<file path="config.mk">
export PLATFORM = asap7
export DESIGN_NAME = i2s_tx
export DESIGN_NICKNAME = d
export VERILOG_FILES = /design/src/rtl/i2s_pkg.sv /design/src/rtl/i2s_frame_gen.sv /design/src/rtl/i2s_tx.sv
export SDC_FILE = /design/constraint.sdc
export NUM_CORES = 1
export LEC_CHECK = 0
export BUFFER_PORTS_ARGS = -buffer_cell BUFx2_ASAP7_75t_R
export CORE_ASPECT_RATIO = 0.75
export CORE_UTILIZATION = 59
export CORNER = BC
export DETAILED_ROUTE_END_ITERATION = 8
export GPL_ROUTABILITY_DRIVEN = 0
export PLACE_DENSITY = 0.78
export SYNTH_ARGS = -nofsm -noshare
export SYNTH_HDL_FRONTEND = slang
export SYNTH_SLANG_ARGS = --single-unit
</file>
<file path="constraint.sdc">
# times in ps, capacitances in fF
create_clock -name sclk -period 310 [get_ports sclk]
set_input_delay 15.5 -clock sclk [delete_from_list [all_inputs] [get_ports sclk]]
set_output_delay 15.5 -clock sclk [all_outputs]
set_load 3 [all_outputs]
</file>
<file path="src/rtl/i2s_pkg.sv">
// Shared definitions for the I2S transmitter/receiver family: default frame
// geometry, the counter-width helper and the word-clock channel encoding.
package i2s_pkg;

    // Default sample width and bit clocks per half-frame
    localparam int DEF_BITSIZE = 24;
    localparam int DEF_SLOT    = 24;

    // Word-clock level for each channel; the receiver decodes with the same values
    typedef enum logic {
        LEFT  = 1'b0,
        RIGHT = 1'b1
    } chan_e;

    // Width of a counter that spans one full stereo frame (2*slot bit clocks)
    function automatic int cnt_width(input int slot);
        return $clog2(2 * slot);
    endfunction

endpackage

</file>
<file path="src/rtl/i2s_frame_gen.sv">
// Frame timing for an I2S clock master. A free-running counter walks through
// one stereo frame of 2*SLOT bit clocks. The module produces the registered
// word clock and frame_start pulse, and it decodes which channel and bit
// position belong to the serial-data bit registered on the coming edge.
module i2s_frame_gen
    import i2s_pkg::*;
#(
    parameter int  SLOT = DEF_SLOT,
    localparam int CW   = cnt_width(SLOT)
) (
    input  logic          sclk,
    input  logic          rst,
    output logic          lrclk,
    output logic          frame_start,
    output logic          load_edge,
    output chan_e         next_chan,
    output logic [CW-1:0] next_bit
);

    localparam logic [CW-1:0] SLOT_C = CW'(SLOT);
    localparam logic [CW-1:0] LAST_C = CW'(2 * SLOT - 1);

    logic [CW-1:0] cnt_q, cnt_d;
    chan_e         lr_q, lr_d;
    logic          fs_q, fs_d;

    // Next counter value, and the word clock and frame pulse that belong with it
    always_comb begin
        cnt_d = (cnt_q == LAST_C) ? '0 : cnt_q + CW'(1);
        lr_d  = (cnt_d < SLOT_C) ? LEFT : RIGHT;
        fs_d  = (cnt_q == '0);
    end

    // Frame counter, word clock and frame-start pulse registers
    always_ff @(posedge sclk or posedge rst) begin
        if (rst) begin
            cnt_q <= '0;
            lr_q  <= LEFT;
            fs_q  <= 1'b0;
        end else begin
            cnt_q <= cnt_d;
            lr_q  <= lr_d;
            fs_q  <= fs_d;
        end
    end

    // The bit shown during counter value c sits at position (c-1) mod 2*SLOT.
    // That position equals the current counter value, so it is decoded
    // directly from cnt_q, one edge ahead of the register that holds the bit.
    always_comb begin
        load_edge = (cnt_q == '0);
        if (cnt_q < SLOT_C) begin
            next_chan = LEFT;
            next_bit  = cnt_q;
        end else begin
            next_chan = RIGHT;
            next_bit  = cnt_q - SLOT_C;
        end
    end

    assign lrclk       = lr_q;
    assign frame_start = fs_q;

endmodule

</file>
<file path="src/rtl/i2s_tx.sv">
// I2S master transmitter. Stereo pairs are accepted over valid/ready into a
// holding buffer. At the start of each frame the pair moves into the shift
// pair, which is then serialised MSB first with the usual one-bit delay after
// every word-clock edge. A frame that starts with an empty holding buffer is
// sent as zeros and flagged with an underrun pulse.
module i2s_tx
    import i2s_pkg::*;
#(
    parameter int BITSIZE = DEF_BITSIZE,
    parameter int SLOT    = DEF_SLOT
) (
    input  logic               sclk,
    input  logic               rst,
    input  logic [BITSIZE-1:0] left_in,
    input  logic [BITSIZE-1:0] right_in,
    input  logic               sample_valid,
    output logic               sample_ready,
    output logic               lrclk,
    output logic               sdata,
    output logic               frame_start,
    output logic               underrun
);

    localparam int            CW     = cnt_width(SLOT);
    localparam logic [CW-1:0] BITS_C = CW'(BITSIZE);

    logic          load_edge;
    chan_e         next_chan;
    logic [CW-1:0] next_bit;

    logic [BITSIZE-1:0] hold_l_q, hold_l_d;
    logic [BITSIZE-1:0] hold_r_q, hold_r_d;
    logic               hold_full_q, hold_full_d;
    logic [BITSIZE-1:0] shl_q, shl_d;
    logic [BITSIZE-1:0] shr_q, shr_d;
    logic               sdata_q, sdata_d;
    logic               underrun_q, underrun_d;
    logic               accept;
    logic [BITSIZE-1:0] out_word;
    logic [BITSIZE-1:0] out_shifted;

    i2s_frame_gen #(
        .SLOT(SLOT)
    ) u_frame_gen (
        .sclk        (sclk),
        .rst         (rst),
        .lrclk       (lrclk),
        .frame_start (frame_start),
        .load_edge   (load_edge),
        .next_chan   (next_chan),
        .next_bit    (next_bit)
    );

    // Handshake into the holding pair, and the frame-start transfer into the
    // shift pair. An accept needs an empty holding buffer, so it never
    // collides with a transfer out of a full one. A pair accepted on the
    // transfer edge itself waits for the following frame.
    always_comb begin
        accept      = sample_valid && !hold_full_q;
        hold_l_d    = hold_l_q;
        hold_r_d    = hold_r_q;
        hold_full_d = hold_full_q;
        shl_d       = shl_q;
        shr_d       = shr_q;
        underrun_d  = 1'b0;
        if (load_edge) begin
            if (hold_full_q) begin
                shl_d       = hold_l_q;
                shr_d       = hold_r_q;
                hold_full_d = 1'b0;
            end else begin
                shl_d      = '0;
                shr_d      = '0;
                underrun_d = 1'b1;
            end
        end
        if (accept) begin
            hold_l_d    = left_in;
            hold_r_d    = right_in;
            hold_full_d = 1'b1;
        end
    end

    // Choose the serial bit for the coming cycle. The word is read after any
    // transfer on this edge, so the left MSB goes out in the same cycle the
    // new pair lands. The right word changes only on the transfer edge, after
    // its LSB has already been registered.
    always_comb begin
        out_word    = (next_chan == LEFT) ? shl_d : shr_d;
        out_shifted = out_word << next_bit;
        sdata_d     = (next_bit < BITS_C) ? out_shifted[BITSIZE-1] : 1'b0;
    end

    // Buffer, shift-pair and serial-output registers
    always_ff @(posedge sclk or posedge rst) begin
        if (rst) begin
            hold_l_q    <= '0;
            hold_r_q    <= '0;
            hold_full_q <= 1'b0;
            shl_q       <= '0;
            shr_q       <= '0;
            sdata_q     <= 1'b0;
            underrun_q  <= 1'b0;
        end else begin
            hold_l_q    <= hold_l_d;
            hold_r_q    <= hold_r_d;
            hold_full_q <= hold_full_d;
            shl_q       <= shl_d;
            shr_q       <= shr_d;
            sdata_q     <= sdata_d;
            underrun_q  <= underrun_d;
        end
    end

    assign sample_ready = !hold_full_q;
    assign sdata        = sdata_q;
    assign underrun     = underrun_q;

endmodule

</file>
; ---- Word-level counts from Yosys, hierarchy flattened
; Cells that the tools add are included.
[word_totals]
wordCells = 34
regBits = 107
in_bits = 51
out_inout_bits = 5
[op_classes]
n_addsub = 2
reduce_logical = 4
magnitude_cmp = 3
n_mux = 13
n_shift = 1
eq_ne = 1
[op_table]
columns = cell, n
row1 = $mux W24, 5
row2 = $shl A24 B6 Y24, 1
row3 = $lt A6 B5 Y1 const B, 3
row4 = $mux W6, 2
row5 = $add A6 B1 Y6 const B, 1
row6 = $eq A6 B6 Y1 const B, 1
row7 = $logic_not A6 Y1, 1
row8 = $mux W1, 6
row9 = $sub A6 B5 Y6 const B, 1
row10 = $reduce_bool A2 Y1, 1
row11 = $logic_and A1 B1 Y1, 1
row12 = $logic_not A1 Y1, 1

; ---- Logic depth before layout (Yosys ltp)
; Gate-level depths: netlist of run 1.
[logic_depth]
ltp_word = 5
depth_mapped = 11
ltp_nobuf = 9

; ---- By module
; From an unflattened synthesis of run 1, not the netlist that was laid out.
[hier_totals]
hier_cells = 478
hier_area_um2 = 76.078
[modules_own_cells]
columns = mod, area_each_um2, cells_each, seq_area_each_um2, n_inst
row1 = i2s_tx, 69.897, 433, 37.529, 1
row2 = i2s_frame_gen, 6.182, 45, 3.033, 1

; ---- Worst setup path after synthesis of run 1
; No wires, ideal clock.
[synth_timing]
kind = register to register
startpoint = reg u_frame_gen.cnt_q[0]
endpoint = reg sdata_q (netlist: sdata)
setup_slack_ps = 44.4
required_time_ps = 295.3
t_arrival_ps = 250.9
period_less_slack_ps = 265.6
path_stages_with_launch = 11
setup_time_ps = 14.7
path_buffers = 2
path_cell_list = DFFASRHQNx1 BUFx6f AND4x2 BUFx4f AND3x1 AO221x1 AO33x2 OA33x2 AND2x2 OA211x2 AO211x2
[synth_via]
elab_chain_cells = 5
word_cells_on_any_way = 10
classes_between = 1 x add/sub / 2 x order compare / 1 x shift / 5 x mux / 1 x reduce/logical
[synth_lines]
columns = element, line
row1 = from (decl), i2s_frame_gen.sv:23  ; logic [CW-1:0] cnt_q, cnt_d;
row2 = from (signal assigned), i2s_frame_gen.sv:41  ; cnt_q <= cnt_d;
row3 = "parallel branches: the longest is 4 deep, another holds $sub A6 B5 Y6", --
row4 = $mux W1 (*), i2s_tx.sv:91  ; sdata_d = (next_bit < BITS_C) ? out_shifted[BITSIZE-1] : 1'b0;
row5 = net sdata_d, i2s_tx.sv:36  ; logic sdata_q, sdata_d;
row6 = to (signal assigned), i2s_tx.sv:110  ; sdata_q <= sdata_d;
row7 = to (decl), i2s_tx.sv:36
; Mark *: on every way through the listed nets, which the timed path passes.
; A chain may end at the register's enable or synchronous reset.

; ---- Worst setup path in the final report of run 1
; Same ends and word-level chain as after synthesis.

==> run_results.csv, run 1 <==
group,metric,value,unit
detailed_routing,vias,5544,
detailed_routing,drt-vias-per-instance,6.90,
timing,tns,0,ps
pwr,p_sw,0.000304,W
floorplanning,start_util,0.612,
floorplanning,die_area,177,um2
timing,max_slew_margin,0.277,
clock_tree,cts_resized,0,
clock_tree,htree_levels,3,
cells_and_area,diodes,0,
worst_setup_path,cp_max_fo,25,
timing,hold_ws,-0.0255,ps
logic_synthesis,synth-seq-cells,107,
pwr,p_int,0.000724,W
logic_synthesis,yosysTopAreaCell,"DFFASRHQNx1",
cells_and_area,final_cell_mix,"BUFx2, DFFASRHQNx1, TIEHIx1",
global_route,use_m4,0.0273,
clock_tree,clk_pin_slew,26,ps
detailed_routing,antenna_left,0,
timing,post-route-min-period,276,ps
worst_setup_path,worst-endpoint-arrival,323,ps
logic_synthesis,syn_avg_cell_area,0.169,um2
floorplanning,core.rowCount,35,
worst_setup_path,critPathKind,"reg -> reg",
global_route,grt_util_m3,0.230,
job,max_cap_violations,0,
pwr,p_total,0.00103,W
logic_synthesis,synth_cell_types,36,
cells_and_area,fin_nets,780,
floorplanning,fp.dieH,11.8,um
pwr,seqPwrFrac,0.545,
pwr,swShare,0.296,
cells_and_area,fin_area,95.7,um2
timing,finalCritPeriodShare,0.891,
timing,max_slew.worst_pin.slew,231,ps
global_route,grt_max_degree,97,
cells_and_area,drive_above_1_share,0.447,
status,outcome,"finished, violations left",
timing,final-hold-violation-count,1,
worst_setup_path,start_kind,"flop",
clock_tree,hold_buffers,109,
timing,rsz0062_at_grt,"no",
global_route,grt_pass1_wl,2.48,mm
logic_synthesis,synth_top_cell_area_share,0.541,
global_route,top_usage_layer,"M2",
clock_tree,clockRootBuffer,"BUFx4",
clock_tree,clock-sinks,107,
clock_tree,cts_buffer_depth,2,
timing,drv_slew,0,
floorplanning,fp.dieW,15.0,um
place,place_inst,662,
cells_and_area,final_util,0.782,
cells_and_area,final_cells,804,
pwr,vdd_ir_drop_max,4.03,mV
pwr,power_frac_comb,0.182,
cells_and_area,n_fill_cell,552,
timing,setup_violations,0,
clock_tree,cts_tree,"done",
clock_tree,clk_latency,51,ps
clock_tree,cts_inserted_buffers,9,
logic_synthesis,synthTopCellsByArea,"DFFASRHQNx1, OA21x2, NAND2x1, OAI21x1, OA211x2",
place,placed_cell_area,84.7,um2
detailed_routing,drt_first_pass_iters,4,
place,dp_hpwl,985,um
detailed_routing,wl_per_cell,1.86,um
pwr,p_per_area,10700,mW/mm2
status,violations,"hold timing",
detailed_routing,dr.first_iter.drc_count,105,
pwr,power.share.clock,0.272,
logic_synthesis,synth_seq_area_share,0.541,
logic_synthesis,synth_ff_type,"DFFASRHQNx1",
global_route,grtUsageTotal,0.108,
worst_setup_path,cp_data_required_time,356,ps
hold_path,hp-class,"in -> reg",
logic_synthesis,syn-cell-area,75.0,um2
timing,fmax,3620,MHz
logic_synthesis,yosys_warnings,1,
global_route,grt_pass1_vias,5133,
pwr,p_leak,47.7,nW
cells_and_area,mostFrequentLayoutCell,"BUFx2",
floorplanning,io_pins,56,
global_route,use_m2,0.243,
logic_synthesis,synthArstFlopShare,1.00,
cells_and_area,syn_to_final_growth,27.6,%
logic_synthesis,synthCells,445,
cells_and_area,multi_input_area,30.4,um2
detailed_routing,routed_wl,1.50,mm
global_route,grt-ovfl-total,0,
detailed_routing,drc,0,
place,io_buffers,55,
cells_and_area,area.sequential,40.6,um2
floorplanning,core_area,122,um2
timing,clock_skew,4.77,ps
worst_setup_path,crit_path_end_kind,"flop",
clock_tree,postCtsSetupBuffers,0,
==> layer usage <==
metal  vias up  wire length [um]  share of wire
M1        2027                 -              -
M2        3098               508           0.34
M3         369               791           0.53
M4          50               152           0.10
M5           0                45          0.030
M6           0                 0              0
M7           -                 0              0
==> metrics by stage <==
stage	hold WS (ps)	setup WS, ps
3_5_place_dp	31.9	39.0
3_3_place_gp	31.9	41.7
5_1_grt	0.0214	28.3
2_1_floorplan	19.9	44.4
4_1_cts	0.109	34.7
6_report	-0.0255	33.8
==> synthesized netlist by cell type, drive strengths merged, types with 2 or more instances <==
cell	n
AOI22	2
AND4	2
OA211	23
AO221	3
OR2	3
AOI211	4
BUF	35
NOR2	6
AND2	10
AOI21	14
AND3	6
OAI21	29
AOI221	2
AO21	14
INV	21
OAI22	18
NAND2	57
OA33	4
OA21	61
OR3	14
DFFASRHQN	107
AO22	3
==> final cells by class <==
class,count,share of cell area
well taps,70,0.0213
repair buffers,202,0.159
flip-flops and latches,107,0.424
multi-input cells,281,0.317
clock buffers,11,0.0128
tie cells,107,0.0489
inverters,21,0.0101
clock inverters,5,0.00655
==> kinds of logic after synthesis <==
group	count (synthesis)	synth area share
other	1	0.000583
xor gates and xnor gates	1	0.00214
AOI/OAI and AO/OA	181	0.284
DFF	107	0.541
and+or+nand+nor	99	0.118
buffers and inverters	56	0.0544
==> path summary, 6_finish.rpt <==
kind | startpoint | endpoint | slack, ps | depth (start not counted)
setup / recovery | u_frame_gen.cnt_q[0]$_DFF_PP0_ | sdata$_DFF_PP0_ | 34 | 9
hold / removal | left_in[7] | hold_l_q[7]$_DFFE_PP0P_ | -0.03 | 4
setup reg to reg | u_frame_gen.cnt_q[0]$_DFF_PP0_ | sdata$_DFF_PP0_ | 34 | 9
hold reg to reg | shl_q[8]$_DFF_PP0_ | shl_q[8]$_DFF_PP0_ | 37 | 1
max in group asynchronous | rst | shr_q[9]$_DFF_PP0_ | 217 | 5
min in group asynchronous | rst | hold_l_q[22]$_DFFE_PP0P_ | 3 | 4
==> state kept, by name, summed over array words and instances (netlist names) <==
register                 flops
hold_l_q                    24
hold_r_q                    24
shl_q                       24
shr_q                       24
u_frame_gen.cnt_q            6
hold_full_q                  1
sdata                        1
u_frame_gen.frame_start      1
u_frame_gen.lrclk            1
underrun                     1
==> power groups by stage <==
stage | combinational (W) | sequential (W) | clock [W]
5_1_grt | 0.000197 | 0.000564 | 0.000294
3_3_place_gp | 0.000145 | 0.000573 | 0
6_report | 0.000188 | 0.000561 | 0.000280
3_5_place_dp | 0.000147 | 0.000574 | 0
2_1_floorplan | 0.000122 | 0.000571 | 0
4_1_cts | 0.000179 | 0.000561 | 0.000281
==> critical path: stages, from the launching register on <==
cell,delay [ps]
DFFASRHQNx1,46
AND4x2,41
NAND2x2,11
BUFx3,31
AO221x1,27
AO33x2,30
OA33x2,31
AND2x2,15
OA211x2,21
AO211x2,17
(Power assumes the default switching activity.)
==> run 2, diff against run 1 <==
Settings changed: CORE_UTILIZATION 59 to 61, CTS_BUF_LIST from default to BUFx8_ASAP7_75t_R, PLACE_DENSITY 0.78 to 0.8.
==> run 2 against run 1 <==
The run now ends clean. Sequential power hardly changed. Flip-flop and latch count is the same. Count of clock-buffer cells in the layout fell by 2. Sequential share of layout area grew 0.40 points. Combinational power down 5%. Largest power group unchanged.
==> run_results.csv, run 2 (same netlist as run 1, synthesis figures left out) <==
group,metric,value,unit
status,outcome,"finished clean",
clock_tree,clk_latency,45,ps
timing,tns,0,ps
global_route,grt_max_degree,48,
worst_setup_path,critPathKind,"reg -> reg",
timing,clock_skew,4.70,ps
timing,final-hold-violation-count,0,
detailed_routing,drt-vias-per-instance,6.83,
floorplanning,start_util,0.623,
floorplanning,die_area,172,um2
clock_tree,postCtsSetupBuffers,0,
clock_tree,cts_resized,0,
detailed_routing,dr.first_iter.drc_count,163,
place,dp_hpwl,995,um
worst_setup_path,start_kind,"flop",
clock_tree,cts_tree,"done",
timing,post-route-min-period,291,ps
floorplanning,fp.dieW,14.8,um
global_route,grt_pass1_vias,4963,
cells_and_area,fin_nets,754,
detailed_routing,routed_wl,1.46,mm
timing,finalCritPeriodShare,0.940,
floorplanning,core.rowCount,35,
floorplanning,fp.dieH,11.6,um
worst_setup_path,cp_max_fo,19,
clock_tree,clk_pin_slew,16,ps
floorplanning,io_pins,56,
detailed_routing,antenna_left,0,
clock_tree,cts_inserted_buffers,9,
worst_setup_path,cp_data_required_time,339,ps
cells_and_area,drive_above_1_share,0.427,
pwr,p_per_area,11500,mW/mm2
hold_path,hp-class,"in -> reg",
job,max_cap_violations,0,
clock_tree,htree_levels,3,
detailed_routing,drt_first_pass_iters,4,
place,io_buffers,55,
timing,fmax,3430,MHz
pwr,p_leak,47.3,nW
clock_tree,cts_buffer_depth,2,
clock_tree,clockRootBuffer,"BUFx8",
timing,rsz0062_at_grt,"no",
place,post-place-ws,27.6,ps
cells_and_area,syn_to_final_growth,26.5,%
timing,setup_ws,18.7,ps
timing,max_slew_margin,0.627,
cells_and_area,mostFrequentLayoutCell,"BUFx2",
worst_setup_path,crit_path_end_kind,"flop",
global_route,grt_pass1_wl,2.39,mm
timing,drv_slew,0,
cells_and_area,diodes,0,
global_route,grt-ovfl-total,0,
detailed_routing,wl_per_cell,1.87,um
cells_and_area,final_cell_mix,"BUFx2, DFFASRHQNx1, TIEHIx1",
worst_setup_path,worst-endpoint-arrival,320,ps
pwr,vdd_ir_drop_max,5.03,mV
clock_tree,hold_buffers,98,
floorplanning,core_area,120,um2
detailed_routing,vias,5312,
timing,setup_violations,0,
detailed_routing,drc,0,
timing,max_slew.worst_pin.slew,119,ps
cells_and_area,final_util,0.787,
clock_tree,clock-sinks,107,
global_route,grtUsageTotal,0.109,
run 2: where the power goes:
group          total [W]  switching, W  leakage [nW]  internal [W]
clock           0.000349      0.000198          1.94      0.000150
sequential      0.000562     0.0000463          13.2      0.000516
combinational   0.000178     0.0000817          32.1     0.0000965
run 2: final timing paths:
kind / startpoint / end / slack, ps / cells past startpoint
hold / removal: sample_valid / hold_full_q$_DFFE_PP0P_ / 3 / 3
max in group asynchronous: rst / shr_q[9]$_DFF_PP0_ / 219 / 4
min in group asynchronous: rst / hold_l_q[22]$_DFFE_PP0P_ / 4 / 3
hold reg to reg: shl_q[15]$_DFF_PP0_ / shl_q[15]$_DFF_PP0_ / 37 / 1
setup reg to reg: u_frame_gen.cnt_q[1]$_DFF_PP0_ / sdata$_DFF_PP0_ / 19 / 10
setup / recovery: u_frame_gen.cnt_q[1]$_DFF_PP0_ / sdata$_DFF_PP0_ / 19 / 10
run 2: per-stage QoR:
| stage | instance area (um2) | hold WS, ps | std cells | power, W |
|---|---|---|---|---|
| finish | 94.8 | 2.62 | 778 | 0.00109 |
| global route | 94.8 | 1.06 | 778 | 0.00112 |
| CTS | 94.8 | 0.117 | 778 | 0.00109 |
| detailed placement | 85.0 | 31.9 | 664 | 0.000723 |
| global placement | 85.0 | 31.8 | 664 | 0.000720 |
| floorplan | 79.6 | 19.9 | 551 | 0.000694 |
run 2: cell type report:
class                   count  area [um2]
clock buffers               9        1.57
clock inverters             7        1.14
tie cells                 107        4.68
flip-flops and latches    107        40.6
fillers                   530        25.6
repair buffers            176        13.5
well taps                  70        2.04
inverters                  21       0.962
multi-input cells         281        30.4
run 2: layer usage:
| metal | GRT usage | routed length [um] | vias to the layer above |
|---|---|---|---|
| M1 | - | - | 1975 |
| M2 | 0.247 | 491 | 2945 |
| M3 | 0.225 | 769 | 335 |
| M4 | 0.0319 | 147 | 57 |
| M5 | 0.0303 | 50 | 0 |
| M6 | 0 | 0 | 0 |
| M7 | 0 | 0 | - |
run 2: critical path, stage by stage (launching register included):
cell and delay, ps:
DFFASRHQNx1 44, AND4x2 29, NAND2x2 27, INVx3 26, BUFx6f 28, OA21x2 21
OA33x2 29, AOI22x1 13, AND2x2 17, OA211x2 19, AO211x2 16
==> run 3, diff against run 2 <==
Settings changed: PLACE_DENSITY 0.8 to default, PLACE_DENSITY_LB_ADDON from default to 0.2.
==> run 3 against run 2 <==
Clock skew down 0.73 ps. Count of clock-buffer cells in the layout unchanged. Worst hold slack worse by 0.21 ps. Via count up 1.3%. Flip-flop and latch count stayed put. Cell area fell by 0.86%. Critical path depth is 1 lower. Maximum frequency fell by 2.2%. Worst setup slack got worse by 6.4 ps. Power decreased by 3.2%. Largest cell class unchanged.
==> run_results.csv, run 3 (same netlist as run 1, synthesis figures left out) <==
group,metric,value,unit
floorplanning,core.rowCount,35,
global_route,grt_pass1_wl,2.46,mm
worst_setup_path,critPathKind,"reg -> reg",
detailed_routing,vias,5382,
status,outcome,"finished clean",
place,dp_hpwl,993,um
floorplanning,start_util,0.623,
detailed_routing,drt-vias-per-instance,6.92,
timing,setup_ws,12.3,ps
detailed_routing,wl_per_cell,1.89,um
global_route,grt-ovfl-total,0,
pwr,p_leak,46.9,nW
worst_setup_path,crit_start,"u_frame_gen.cnt_q[1]$_DFF_PP0_",
clock_tree,postCtsSetupBuffers,0,
worst_setup_path,worst-endpoint-arrival,325,ps
place,placed_cell_area,84.9,um2
worst_setup_path,crit_path_end_kind,"flop",
timing,max_slew.worst_pin.slew,165,ps
cells_and_area,syn_to_final_growth,25.4,%
timing,max_slew_margin,0.485,
timing,drv_slew,0,
clock_tree,cts_resized,0,
place,post-place-ws,21.1,ps
place,io_buffers,55,
detailed_routing,drt_first_pass_iters,4,
detailed_routing,antenna_left,0,
timing,final-hold-violation-count,0,
cells_and_area,fin_nets,755,
global_route,grtUsageTotal,0.112,
timing,tns,0,ps
cells_and_area,fin_area,94.0,um2
floorplanning,fp.dieW,14.8,um
clock_tree,hold_buffers,97,
cells_and_area,diodes,0,
global_route,grt_max_degree,47,
floorplanning,die_area,172,um2
job,max_cap_violations,0,
floorplanning,fp.dieH,11.6,um
cells_and_area,drive_above_1_share,0.425,
clock_tree,htree_levels,3,
floorplanning,core_area,120,um2
pwr,p_per_area,11200,mW/mm2
timing,finalCritPeriodShare,0.960,
detailed_routing,routed_wl,1.47,mm
cells_and_area,n_fill_cell,548,
clock_tree,cts_tree,"done",
clock_tree,clk_latency,43,ps
clock_tree,cts_inserted_buffers,9,
worst_setup_path,r2r_start,"u_frame_gen.cnt_q[1]$_DFF_PP0_",
timing,clock_skew,3.97,ps
timing,setup_violations,0,
detailed_routing,drc,0,
cells_and_area,final_cell_mix,"BUFx2, DFFASRHQNx1, TIEHIx1",
worst_setup_path,start_kind,"flop",
hold_path,hp-class,"in -> async",
place,place_inst,665,
worst_setup_path,r2r-end,"sdata$_DFF_PP0_",
cells_and_area,final_util,0.781,
worst_setup_path,cp_max_fo,38,
cells_and_area,final_cells,778,
clock_tree,clock-sinks,107,
floorplanning,io_pins,56,
clock_tree,clockRootBuffer,"BUFx8",
global_route,grt_pass1_vias,5069,
timing,post-route-min-period,298,ps
clock_tree,cts_buffer_depth,2,
worst_setup_path,worst_r2r_path_depth,9,
worst_setup_path,rrSetupSlack,12,ps
timing,rsz0062_at_grt,"no",
timing,fmax,3360,MHz
worst_setup_path,cp_data_required_time,337,ps
cells_and_area,mostFrequentLayoutCell,"BUFx2",
pwr,vdd_ir_drop_max,3.40,mV
clock_tree,clk_pin_slew,16,ps
detailed_routing,dr.first_iter.drc_count,147,
run 3: changes by cell type in the layout (fill, tap and decap cells not counted), sizes merged:
cell	change
CKINVDC	-2
INV	+1
BUF	+1
run 3: cell type report:
class | instances | area [um2] | area share
clock buffer | 9 | 1.57 | 0.0167
inverter | 21 | 0.962 | 0.0102
multi-input combinational | 281 | 30.4 | 0.323
clock inverter | 6 | 0.408 | 0.00434
tap | 70 | 2.04 | 0.0217
timing repair buffer | 177 | 13.4 | 0.143
sequential | 107 | 40.6 | 0.431
tie | 107 | 4.68 | 0.0498
run 3: worst max-delay path by stage:
stage,cells past startpoint,end
after detailed placement,9,sdata$_DFF_PP0_
after global placement,9,sdata$_DFF_PP0_
after global routing,9,sdata$_DFF_PP0_
after floorplan,10,sdata$_DFF_PP0_
after CTS,9,sdata$_DFF_PP0_
final,9,sdata$_DFF_PP0_
run 3: worst max-delay path: stages (launching register included):
cell         delay, ps
DFFASRHQNx1         43
AND4x2              44
NAND2x2             20
INVx3               45
AOI211x1            24
OA33x2              30
AOI22x1             13
AND2x2              17
OA211x2             19
AO211x2             16
run 3: power breakdown:
part,internal (W),switching (W)
Clock,0.000140,0.000173
Combinational,0.0000963,0.0000812
Sequential,0.000517,0.0000469
Total,0.000754,0.000301
run 3: per-stage QoR:
step / total power (W) / hold slack [ps]
after floorplan: 0.000694 / 19.9
after global placement: 0.000720 / 31.8
after global routing: 0.00108 / 2.47
final: 0.00105 / 2.41
after CTS: 0.00105 / 1.08
after detailed placement: 0.000722 / 31.9
run 3: metal layers:
metal  vias to the layer above  GRT usage  wire, um  share of wire
M7                           -          0         0              0
M6                           0          0         0              0
M5                           0     0.0308        47          0.032
M4                          55     0.0307       151           0.10
M3                         391      0.230       768           0.52
M2                        2960      0.258       503           0.34
M1                        1976          -         -              -
